`config.mk`:
```
export PLATFORM = asap7
export DESIGN_NAME = fetch_unit
export DESIGN_NICKNAME = d
export VERILOG_FILES = /design/src/rtl/fetch_unit.sv
export SDC_FILE = /design/constraint.sdc
export NUM_CORES = 1
export LEC_CHECK = 0
export ABC_AREA = 0
export BUFFER_PORTS_ARGS = -buffer_cell BUFx2_ASAP7_75t_R
export CAP_MARGIN = 10
export CELL_PAD_IN_SITES_DETAIL_PLACEMENT = 0
export CELL_PAD_IN_SITES_GLOBAL_PLACEMENT = 1
export CORE_ASPECT_RATIO = 2
export CORE_MARGIN = 0.75
export CORE_UTILIZATION = 36
export CORNER = TC
export CTS_BUF_LIST = BUFx16f_ASAP7_75t_R
export CTS_CLUSTER_DIAMETER = 20
export DETAILED_ROUTE_END_ITERATION = 7
export HOLD_SLACK_MARGIN = 10.0
export PLACE_DENSITY_LB_ADDON = 0.1
export SKIP_CTS_REPAIR_TIMING = 1
export SYNTH_ARGS = -nofsm -noshare
export SYNTH_HDL_FRONTEND = slang
export SYNTH_SLANG_ARGS = --single-unit
```
`constraint.sdc`:
```
# times in ps, capacitances in fF
create_clock -name clk_i -period 600 [get_ports clk_i]
set_clock_uncertainty 5 [all_clocks]
set_input_delay 30 -clock clk_i [delete_from_list [all_inputs] [get_ports clk_i]]
set_output_delay 30 -clock clk_i [all_outputs]
set_load 1 [all_outputs]
```
`src/rtl/fetch_unit.sv`:
```
// Instruction fetch stage: owns the PC, fetches words over req/ack and hands them
// to decode over valid/ready, computing the next PC from jump/branch info on accept.
module fetch_unit #(
    parameter logic [15:0] RESET_PC = 16'h0000
) (
    input  logic        clk_i,
    input  logic        rst_n_i,
    output logic        imem_req_o,
    output logic [15:0] imem_addr_o,
    input  logic        imem_ack_i,
    input  logic [15:0] imem_data_i,
    output logic [15:0] instr_o,
    output logic [15:0] instr_pc_o,
    output logic        instr_valid_o,
    input  logic        instr_ready_i,
    input  logic        branch_taken_i,
    input  logic [15:0] branch_offset_i,
    input  logic        jump_i,
    input  logic [15:0] jump_target_i,
    output logic [15:0] instr_count_o
);

    typedef enum logic [1:0] {
        StIdle,
        StFetch,
        StHold
    } state_e;

    state_e      state_q, state_d;
    logic [15:0] pc_q, pc_d;
    logic [15:0] instr_q, instr_d;
    logic [15:0] instr_pc_q, instr_pc_d;
    logic [15:0] count_q, count_d;
    logic        valid_q, valid_d;
    logic        accept;
    logic [15:0] next_pc;

    assign accept = valid_q & instr_ready_i;

    // Jump wins over a taken branch; all arithmetic wraps mod 2^16.
    always_comb begin
        if (jump_i) begin
            next_pc = jump_target_i;
        end else if (branch_taken_i) begin
            next_pc = instr_pc_q + 16'd1 + branch_offset_i;
        end else begin
            next_pc = instr_pc_q + 16'd1;
        end
    end

    always_comb begin
        state_d    = state_q;
        pc_d       = pc_q;
        instr_d    = instr_q;
        instr_pc_d = instr_pc_q;
        count_d    = count_q;
        valid_d    = valid_q;
        case (state_q)
            StIdle: begin
                state_d = StFetch;
            end
            StFetch: begin
                if (imem_ack_i) begin
                    instr_d    = imem_data_i;
                    instr_pc_d = pc_q;
                    valid_d    = 1'b1;
                    state_d    = StHold;
                end
            end
            StHold: begin
                if (accept) begin
                    valid_d = 1'b0;
                    count_d = count_q + 16'd1;
                    pc_d    = next_pc;
                    state_d = StFetch;
                end
            end
            default: begin
                state_d = StIdle;
                valid_d = 1'b0;
            end
        endcase
    end

    always_ff @(posedge clk_i or negedge rst_n_i) begin
        if (!rst_n_i) begin
            state_q    <= StIdle;
            pc_q       <= RESET_PC;
            instr_q    <= 16'h0000;
            instr_pc_q <= 16'h0000;
            count_q    <= 16'h0000;
            valid_q    <= 1'b0;
        end else begin
            state_q    <= state_d;
            pc_q       <= pc_d;
            instr_q    <= instr_d;
            instr_pc_q <= instr_pc_d;
            count_q    <= count_d;
            valid_q    <= valid_d;
        end
    end

    // Request decodes straight from state so an async reset drops it at once.
    assign imem_req_o    = (state_q == StFetch);
    assign imem_addr_o   = pc_q;
    assign instr_o       = instr_q;
    assign instr_pc_o    = instr_pc_q;
    assign instr_valid_o = valid_q;
    assign instr_count_o = count_q;

endmodule

```
==> metrics.log, run 1 <==
INFO  metric outcome = finished, final reports clean
INFO  metric biggest_cell_delay_along_the_critical_path = just over 80 ps
INFO  metric die_h = 21.1 um
INFO  metric critical-path-slowest-cell = DFFASRHQNx1
INFO  metric synth.yosys.seq_area_share = 0.369
INFO  metric port_buffers = ~120
INFO  metric timing.final.crit_share = 0.837
INFO  metric dieArea = 238 um2
INFO  metric post-dp-hpwl = 1360 um
INFO  metric first_iter_violations = 104
INFO  metric portion_of_synthesized_cell_area_occupied_by_the_leading_cell_type = 0.369
INFO  metric drtAntennaViolNets = 0
INFO  metric reg2regPathDepth = 10
INFO  metric critPathMostFrequentCell = AO21x1
INFO  metric ir_worst_vdd = 2.72 mV
INFO  metric report.final.setup_viol = 0
INFO  metric finalSetupTns = 0 ps
INFO  metric path_max_fanout = 9
INFO  metric vias = 5216
INFO  metric drt_pass1_iterations = 4
INFO  metric core_area = 190 um2
INFO  metric cts.htree.levels = 3
INFO  metric pin_count_of_the_biggest_net_entering_global_routing = between 60 and 70
INFO  metric post_route_cells_drive_above_1_share = 0.431
INFO  metric ys_seq_elements = 67
INFO  metric via_per_inst = roughly 6.2
INFO  metric post_synth_instance_area = 68.9 um2
INFO  metric power-per-cell-area = 11100 nW/um2
INFO  metric power_switching = 367 uW
INFO  metric ctsRootBufferMaster = BUFx16f
INFO  metric post-route-drc-count = 0
INFO  metric cts_tree = built
INFO  metric timing.critical_path.from_type = flip-flop
INFO  metric synth_top_cells_by_count = INVx1, DFFASRHQNx1, AO21x1
INFO  metric design_power_total = 970 uW
INFO  metric final_nets = 752
INFO  metric setup.worst_path.class = reg2reg
INFO  metric ys_top_cells_by_area = DFFASRHQNx1, XNOR2x2, AO21x1, AND2x2, INVx1
INFO  metric area.growth.synth_to_final = 26.4%
INFO  metric min_delay_worst_endpoint = instr_o[8]
INFO  metric slew_headroom = 0.301
INFO  metric std_cell_rows = 72
INFO  metric critical-path-top-delay-family = simple AND/OR/NAND/NOR gates
INFO  metric cts_max_path_buffers = 2
INFO  metric buffer_and_inverter_count_on_the_worst_path = 0
INFO  metric synth_cell_type_count = 37
INFO  metric boundaryPins = 120
INFO  metric synthArstFlopShare = 1.00
INFO  metric netSwitchingFraction = 0.378
INFO  metric detail_route.wl_per_cell = 2.05 um
INFO  metric power.internal = 603 uW
INFO  metric timing.critical_path.required = 621 ps
INFO  metric synth.most_common_cell = INVx1
INFO  metric final_util = 0.458
INFO  metric grt_pass1_vias = between 5000 and 6000
INFO  metric cts.reportedPaths.clkPinSlew = around 12 ps
INFO  metric regToRegStartpoint = instr_pc_o[0]
INFO  metric synth_area_leader_cell = DFFASRHQNx1
INFO  metric crit_path_cell_trace = OR4x1, OR3x2, OR5x1, XNOR2x1, MAJx2, AO21x1, AO21x1, XOR2x2, AOI211x1, NOR3x1
INFO  metric clock_power_share = 0.183
INFO  metric register_share_of_total_power = 0.274
INFO  metric finalHoldViolations = 0
INFO  metric cap_violations = 0
INFO  metric clk_latency = 48 ps
INFO  metric finalWirelength = 1730 um
INFO  metric hold_slack = between 10 and 15 ps
INFO  metric antenna_diode_count = 0
INFO  metric timing.final.max_slew_violations = 0
INFO  metric postSynthCellCount = 518
INFO  metric cts_inserted_buffers = 9
INFO  metric critical_path_endpoint_category = flip-flop
INFO  metric cts_sinks = 67
INFO  metric grt_setup_unrepaired = false
INFO  metric hold_class = in2reg
INFO  metric rrSetupSlack = 98 ps
INFO  metric timing.fmax = 1990 MHz
INFO  metric start_util = 0.362
INFO  metric cp.arrival = 523 ps
INFO  metric power_frac_comb = 0.544
INFO  metric gr-total-overflow = 0
INFO  metric postSynth.topFlopCell = DFFASRHQNx1
INFO  metric hold_path_startpoint = imem_data_i[8]
INFO  metric chipWidth = 11.3 um
INFO  metric worstHoldPathCells = 3
INFO  metric grt_pass1_wl = 2650 um
INFO  metric timing.final.crit_period = 502 ps
INFO  metric max_slew.worst_pin.slew = 224 ps
INFO  metric synth-warning-count = 1
INFO  metric grt_use_total = 0.0916
INFO  metric critical_path.reg2reg.endpoint = imem_addr_o[15]
INFO  metric avgSynthCellArea = between 0.1 and 0.15 um2
INFO  metric static-leakage-power = 0.0597 uW
INFO  metric gp_congestion = 0.536
==> cells by family (layout without fill, tap and decap cells) <==
| family | count (synthesis) | after routing | share of synthesized area |
|---|---|---|---|
| AOI/OAI and AO/OA | 126 | 126 | 0.205 |
| xor gates and xnor gates | 48 | 48 | 0.112 |
| adders and majority gates | 8 | 8 | 0.0174 |
| buffers and inverters | 103 | 220 | 0.0762 |
| DFF | 67 | 67 | 0.369 |
| other | 1 | 67 | 0.000635 |
| and+or+nand+nor | 165 | 165 | 0.219 |
==> metal layers <==
metal / up-vias / routed length, um / track usage
M1: 1989 / - / -
M2: 2921 / 547 / 0.166
M3: 238 / 1010 / 0.218
M4: 68 / 109 / 0.0216
M5: 0 / 69 / 0.0323
M6: 0 / 0 / 0
M7: - / 0 / 0
==> power groups by stage <==
stage	Clock (uW)	Sequential (uW)	Combinational, uW
final	177	265	527
after global routing	185	270	554
after CTS	180	266	530
after detailed placement	0	268	528
after global placement	0	267	526
after floorplan	0	249	432
==> cell usage in the layout, fill, tap and decap left out, types with 6 or more instances in the layout <==
cell type,netlist,routed
BUFx2,21,121
INVx1,79,79
DFFASRHQNx1,67,67
TIEHIx1,1,67
AO21x1,46,46
AND2x2,40,40
NAND2x1,39,39
XNOR2x2,34,34
OA21x2,25,25
OR3x1,23,23
OR2x2,22,22
AND3x1,16,16
OA211x2,15,15
OAI21x1,12,12
XOR2x2,11,11
BUFx16f,0,9
MAJx2,6,6
AOI21x1,6,6
NOR2x1,6,6
==> layout make-up <==
| cell class | count | area (um2) |
|---|---|---|
| clock buffer | 9 | 2.89 |
| timing repair buffer | 125 | 9.17 |
| tie | 67 | 2.93 |
| sequential | 67 | 25.4 |
| clock inverter | 7 | 0.831 |
| tap | 144 | 4.20 |
| multi-input combinational | 347 | 38.2 |
| inverter | 79 | 3.46 |
| fill | 1069 | 103 |
==> metrics by stage <==
stage                     setup WS [ps]  instance area [um2]  instances
after global placement              103                 83.2        827
after floorplan                     133                 71.8        584
after CTS                          99.5                 86.9        843
after global routing               85.1                 87.1        845
after detailed placement           97.3                 83.2        827
final                              97.8                 87.1        845
==> registers in the layout, summed over array words and instances, names as in the netlist <==
signal and count:
state_q 2, imem_addr_o 16, instr_o 16, instr_count_o 16, instr_pc_o 16, instr_valid_o 1
==> worst max path at each step <==
stage | cells past startpoint | slack [ps] | to | from
floorplan | 13 | 133 | imem_addr_o[15] | instr_pc_o[0]
global placement | 10 | 103 | imem_addr_o[15] | instr_pc_o[0]
detailed placement | 10 | 97 | imem_addr_o[15] | instr_pc_o[0]
CTS | 10 | 100 | imem_addr_o[15] | instr_pc_o[0]
global route | 12 | 85 | imem_addr_o[15] | instr_pc_o[0]
finish | 10 | 98 | imem_addr_o[15] | instr_pc_o[0]
==> tightest hold or removal path, stage by stage <==
cell and delay, ps:
BUFx2 15, AND2x2 18, AO21x1 17
Power figures use the tool's default switching activity.
==> run 2, diff against run 1 <==
==> constraint.sdc (replaced) <==
# times in ps, capacitances in fF
create_clock -name clk_i -period 405 [get_ports clk_i]
set_clock_uncertainty 5 [all_clocks]
set_input_delay 20.25 -clock clk_i [delete_from_list [all_inputs] [get_ports clk_i]]
set_output_delay 20.25 -clock clk_i [all_outputs]
set_load 1 [all_outputs]
==> metrics.log, run 2 (synthesis gave the netlist of run 1 again) <==
INFO  metric report.final.setup_viol = 11 (+11)
INFO  metric timing.final.max_slew_violations = 0 (unchanged)
INFO  metric grt_setup_unrepaired = true
INFO  metric dieArea = 238 um2 (unchanged)
INFO  metric critical-path-slowest-cell = DFFASRHQNx1
INFO  metric detail_route.wl_per_cell = 1.98 um (-3.4%)
INFO  metric gp_congestion = 0.537 (+0.19%)
INFO  metric finalHoldViolations = 0 (unchanged)
INFO  metric timing.final.crit_period = 460 ps (-42.6 ps)
INFO  metric slew_headroom = 0.193 (-0.109)
INFO  metric port_buffers = 119 (unchanged)
INFO  metric register_share_of_total_power = 0.247 (-0.027)
INFO  metric final_nets = 825 (+9.7%)
INFO  metric hold_slack = 8.96 ps (-5.15 ps)
INFO  metric first_iter_violations = 93 (-11%)
INFO  metric core_area = 190 um2 (unchanged)
INFO  metric crit_path_cell_trace = BUFx3, OR3x1, AND2x2, FAx1, INVx1, MAJx2, OA211x2, OA222x2, AO21x2, AO21x1, XOR2x2, AOI211x1, NOR3x1
INFO  metric ctsRootBufferMaster = BUFx16f
INFO  metric finalSetupTns = -484 ps (-484 ps)
INFO  metric post-dp-hpwl = 1430 um (+5.2%)
INFO  metric critical-path-top-delay-family = compound AO/OA/AOI/OAI gates
INFO  metric layout.cells.most_common_list = BUFx2, INVx1, DFFASRHQNx1, TIEHIx1, BUFx3
INFO  metric nFillCells = 1075 (+0.56%)
INFO  metric start_util = 0.362 (unchanged)
INFO  metric layout.cells.most_common = BUFx2
INFO  metric netSwitchingFraction = 0.364 (-0.0143)
INFO  metric buffer_and_inverter_count_on_the_worst_path = 2 (+2)
INFO  metric timing.critical_path.required = 426 ps (-195 ps)
INFO  metric drtAntennaViolNets = 0 (unchanged)
INFO  metric timing.final.crit_share = 1.13 (+0.298)
INFO  metric timing.critical_path.from_type = flip-flop
INFO  metric setup.worst_path.class = reg2reg
INFO  metric boundaryPins = 120 (unchanged)
INFO  metric finalWirelength = 1820 um (+5.0%)
INFO  metric outcome = complete, but fails checks
INFO  metric biggest_cell_delay_along_the_critical_path = 75 ps (-8 ps)
INFO  metric grt_pass1_wl = 2710 um (+2.4%)
INFO  metric cts_max_path_buffers = 2 (unchanged)
INFO  metric die_h = 21.1 um (unchanged)
INFO  metric post_route_cells_drive_above_1_share = 0.486 (+0.0550)
INFO  metric timing.final.ws_setup = -54.6 ps (-152 ps)
INFO  metric cap_violations = 0 (unchanged)
INFO  metric path_max_fanout = 5 (-4)
INFO  metric grt_use_total = 0.0938 (+0.00224)
INFO  metric antenna_diode_count = 0 (unchanged)
INFO  metric clock_power_share = 0.163 (-0.020)
INFO  metric cp.arrival = 481 ps (-43 ps)
INFO  metric final-seq-area = 25.4 um2 (unchanged)
INFO  metric grt_pass1_vias = 5363 (+6.4%)
INFO  metric power.internal = 974 uW (+62%)
INFO  metric hold_class = in2async
INFO  metric violations_in_the_final_reports = negative setup slack
INFO  metric drt_pass1_iterations = 4 (unchanged)
INFO  metric multi_input_gate_area_in_the_final_layout = 38.3 um2 (+0.23%)
INFO  metric cts_sinks = 67 (unchanged)
INFO  metric max_slew.worst_pin.slew = 258 ps (+34.7 ps)
INFO  metric rrSetupSlack = -55 ps (-152 ps)
INFO  metric chipWidth = 11.3 um (unchanged)
INFO  metric vias = 5574 (+6.9%)
INFO  metric area.growth.synth_to_final = 35.0%
INFO  metric pin_count_of_the_biggest_net_entering_global_routing = 68 (unchanged)
INFO  metric cts.reportedPaths.clkPinSlew = 10 ps (about the same)
INFO  metric via_per_inst = 6.07 (-1.6%)
INFO  metric static-leakage-power = 0.0685 uW (+15%)
INFO  metric gr-total-overflow = 0 (unchanged)
INFO  metric power-per-cell-area = 16500 nW/um2 (+48%)
INFO  metric cts_inserted_buffers = 9 (unchanged)
INFO  metric power_frac_comb = 0.591 (+0.047)
INFO  metric cts_tree = built
INFO  metric critical_path_endpoint_category = flip-flop
INFO  metric post-route-drc-count = 0 (unchanged)
INFO  metric ir_worst_vdd = 4.26 mV (+56%)
INFO  metric timing.fmax = 2180 MHz (+9.3%)
INFO  metric power_switching = 557 uW (+52%)
INFO  metric clk_latency = 48 ps (about the same)
INFO  metric cts.htree.levels = 3 (unchanged)
INFO  metric std_cell_rows = 72 (unchanged)
[run 2: cell type report]
class / instances / share of cell area
Multi-Input combinational cell: 347 / 0.412
Sequential cell: 67 / 0.273
Timing Repair Buffer: 198 / 0.165
Tap cell: 144 / 0.0452
Inverter: 79 / 0.0373
Tie cell: 67 / 0.0315
Clock buffer: 9 / 0.0310
Clock inverter: 7 / 0.00486
[run 2: final timing paths]
kind / from / end / cells after the start
worst max-delay path: instr_pc_o[0] / imem_addr_o[15] / 13
worst min-delay path: rst_n_i / instr_count_o[9] / 2
worst max register to register: instr_pc_o[0] / imem_addr_o[15] / 13
worst min register to register: imem_addr_o[6] / imem_addr_o[6] / 1
max in group asynchronous: rst_n_i / imem_addr_o[10] / 2
min in group clk_i: jump_target_i[13] / imem_addr_o[13] / 4
[run 2: routing by layer]
metal / vias up / GRT usage / wire [um]
M6: 0 / 0 / 0
M1: 2134 / - / -
M3: 247 / 0.224 / 1050
M2: 3120 / 0.167 / 583
M4: 73 / 0.0205 / 107
M7: - / 0 / 0
M5: 0 / 0.0368 / 77
[run 2: power groups by stage]
stage | registers [uW] | logic, uW | clock network, uW
global placement | 380 | 888 | 0
CTS | 379 | 896 | 253
finish | 378 | 904 | 249
floorplan | 369 | 639 | 0
global route | 384 | 947 | 260
detailed placement | 382 | 893 | 0
[run 2: through the flow]
step	std cells	cell area [um2]	util	power, uW	setup slack, ps
after detailed placement	880	87.9	0.462	1270	-58.7
after global routing	918	93.0	0.489	1590	-70.6
after CTS	896	91.2	0.480	1530	-55.9
after floorplan	584	71.9	-	1010	-47.9
after global placement	880	87.9	0.462	1270	-52.1
final	918	93.0	0.489	1530	-54.6
==> run 3, diff against run 2 <==
--- a/config.mk
+++ b/config.mk
@@ -6,7 +6,7 @@
 export NUM_CORES = 1
 export LEC_CHECK = 0
 export ABC_AREA = 0
-export BUFFER_PORTS_ARGS = -buffer_cell BUFx2_ASAP7_75t_R
+export BUFFER_PORTS_ARGS = -buffer_cell BUFx4_ASAP7_75t_R
 export CAP_MARGIN = 10
 export CELL_PAD_IN_SITES_DETAIL_PLACEMENT = 0
 export CELL_PAD_IN_SITES_GLOBAL_PLACEMENT = 1
==> metrics.log, run 3 (synthesis gave the netlist of run 1 again) <==
INFO  metric core_area = 190 um2 (unchanged)
INFO  metric timing.critical_path.from_type = flip-flop
INFO  metric grt_use_total = 0.0957 (+0.00194)
INFO  metric first_iter_violations = 137 (+47%)
INFO  metric critical_path.reg2reg.endpoint = imem_addr_o[9]
INFO  metric power-per-cell-area = 16700 nW/um2 (+1.4%)
INFO  metric post_route_cells_drive_above_1_share = 0.481 (-0.00484)
INFO  metric vias = 5432 (-2.5%)
INFO  metric cts.htree.levels = 3 (unchanged)
INFO  metric cp.arrival = 488 ps (+7 ps)
INFO  metric gr-total-overflow = 0 (unchanged)
INFO  metric timing.final.ws_setup = -58.9 ps (-4.34 ps)
INFO  metric start_util = 0.362 (unchanged)
INFO  metric violations_in_the_final_reports = negative setup slack
INFO  metric cts_tree = built
INFO  metric timing.final.max_slew_violations = 0 (unchanged)
INFO  metric post-route-drc-count = 0 (unchanged)
INFO  metric static-leakage-power = 0.0749 uW (+9.3%)
INFO  metric ir_worst_vdd = 4.82 mV (+13%)
INFO  metric gp_congestion = 0.538 (+0.19%)
INFO  metric final_nets = 812 (-1.6%)
INFO  metric design_power_total = 1600 uW (+4.5%)
INFO  metric timing.critical_path.required = 429 ps (+3 ps)
INFO  metric drtAntennaViolNets = 0 (unchanged)
INFO  metric finalHoldViolations = 0 (unchanged)
INFO  metric antenna_diode_count = 0 (unchanged)
INFO  metric pin_count_of_the_biggest_net_entering_global_routing = 68 (unchanged)
INFO  metric die_h = 21.1 um (unchanged)
INFO  metric grt_setup_unrepaired = true
INFO  metric ctsRootBufferMaster = BUFx16f
INFO  metric post-dp-hpwl = 1420 um (-1.1%)
INFO  metric slew_headroom = 0.440 (+0.248)
INFO  metric finalWirelength = 1810 um (-0.33%)
INFO  metric timing.final.crit_share = 1.15 (+0.0107)
INFO  metric cap_violations = 0 (unchanged)
INFO  metric chipWidth = 11.3 um (unchanged)
INFO  metric std_cell_rows = 72 (unchanged)
INFO  metric outcome = complete, but fails checks
INFO  metric multi_input_gate_area_in_the_final_layout = 38.3 um2 (+0.15%)
INFO  metric path_max_fanout = 5 (unchanged)
INFO  metric timing.fmax = 2160 MHz (-0.94%)
INFO  metric setup.worst_path.class = reg2reg
INFO  metric regToRegStartpoint = instr_pc_o[0]
INFO  metric cts_inserted_buffers = 9 (unchanged)
INFO  metric final-seq-area = 25.4 um2 (unchanged)
INFO  metric cts.reportedPaths.clkPinSlew = 11 ps (about the same)
INFO  metric dieArea = 238 um2 (unchanged)
INFO  metric via_per_inst = 6.00 (-1.1%)
INFO  metric port_buffers = 119 (unchanged)
INFO  metric rrSetupSlack = -59 ps (-4 ps)
INFO  metric cts_max_path_buffers = 2 (unchanged)
INFO  metric max_slew.worst_pin.slew = 179 ps (-79.3 ps)
INFO  metric detail_route.wl_per_cell = 2.00 um (+1.1%)
INFO  metric report.final.setup_viol = 11 (unchanged)
INFO  metric layout.cells.most_common = BUFx4
INFO  metric critical_path_endpoint_category = flip-flop
INFO  metric reg2regPathDepth = 12 (-1)
INFO  metric grt_pass1_wl = 2770 um (+2.2%)
INFO  metric hold_slack = 8.30 ps (-0.660 ps)
INFO  metric timing.final.crit_period = 464 ps (+4.34 ps)
INFO  metric nFillCells = 1060 (-1.4%)
INFO  metric drt_pass1_iterations = 4 (unchanged)
INFO  metric hold_class = in2async
INFO  metric layout.cells.most_common_list = BUFx4, INVx1, DFFASRHQNx1, TIEHIx1, BUFx3
INFO  metric area.growth.synth_to_final = 39.1%
INFO  metric clk_latency = 49 ps (about the same)
INFO  metric boundaryPins = 120 (unchanged)
INFO  metric grt_pass1_vias = 5390 (+0.50%)
INFO  metric cts_sinks = 67 (unchanged)
-- run 3: per-stage QoR --
stage	util	setup slack (ps)	setup TNS [ps]	instances	cell area (um2)
floorplan	-	-47.9	-309	584	71.9
global placement	0.480	-53.1	-435	878	91.2
detailed placement	0.480	-57.6	-472	878	91.2
CTS	0.498	-58.5	-475	894	94.6
global route	0.504	-73.1	-591	905	95.8
finish	0.504	-58.9	-464	905	95.8
-- run 3: how the worst max path moves through the flow --
stage                             start         endpoint  cells after the start
after floorplan           instr_pc_o[0]  imem_addr_o[15]                     12
after global placement    instr_pc_o[0]   imem_addr_o[9]                     12
after global routing      instr_pc_o[0]   imem_addr_o[9]                     12
after CTS                 instr_pc_o[0]   imem_addr_o[9]                     12
after detailed placement  instr_pc_o[0]  imem_addr_o[15]                     13
final                     instr_pc_o[0]   imem_addr_o[9]                     12
-- run 3: per-layer routing --
layer	up-vias	wire length (um)	share of wire	GRT usage
M7	-	0	0	0
M6	0	0	0	0
M5	0	73	0.040	0.0360
M4	65	98	0.054	0.0180
M3	218	1060	0.58	0.230
M2	3040	580	0.32	0.174
M1	2109	-	-	-
-- run 3: where the power goes --
group          switching (uW)  leakage (uW)  internal (uW)
registers                63.2        0.0120            314
clock network            97.5       0.00519            159
logic                     404        0.0577            562
-- run 3: layout make-up --
class / count / area share
Clock inverter: 7 / 0.00563
Clock buffer: 9 / 0.0301
Tie cell: 67 / 0.0306
Inverter: 79 / 0.0362
Sequential cell: 67 / 0.265
Multi-Input combinational cell: 347 / 0.400
Timing Repair Buffer: 185 / 0.188
Tap cell: 144 / 0.0438
-- run 3: critical path, stage by stage, from the launching register on --
cell	delay (ps)
DFFASRHQNx1	72
XNOR2x2	48
FAx1	37
FAx1	34
INVx1	16
MAJx2	28
OA211x2	29
OA222x2	41
AO21x1	23
XNOR2x2	38
AOI211x1	18
OA31x2	35
AO21x1	20
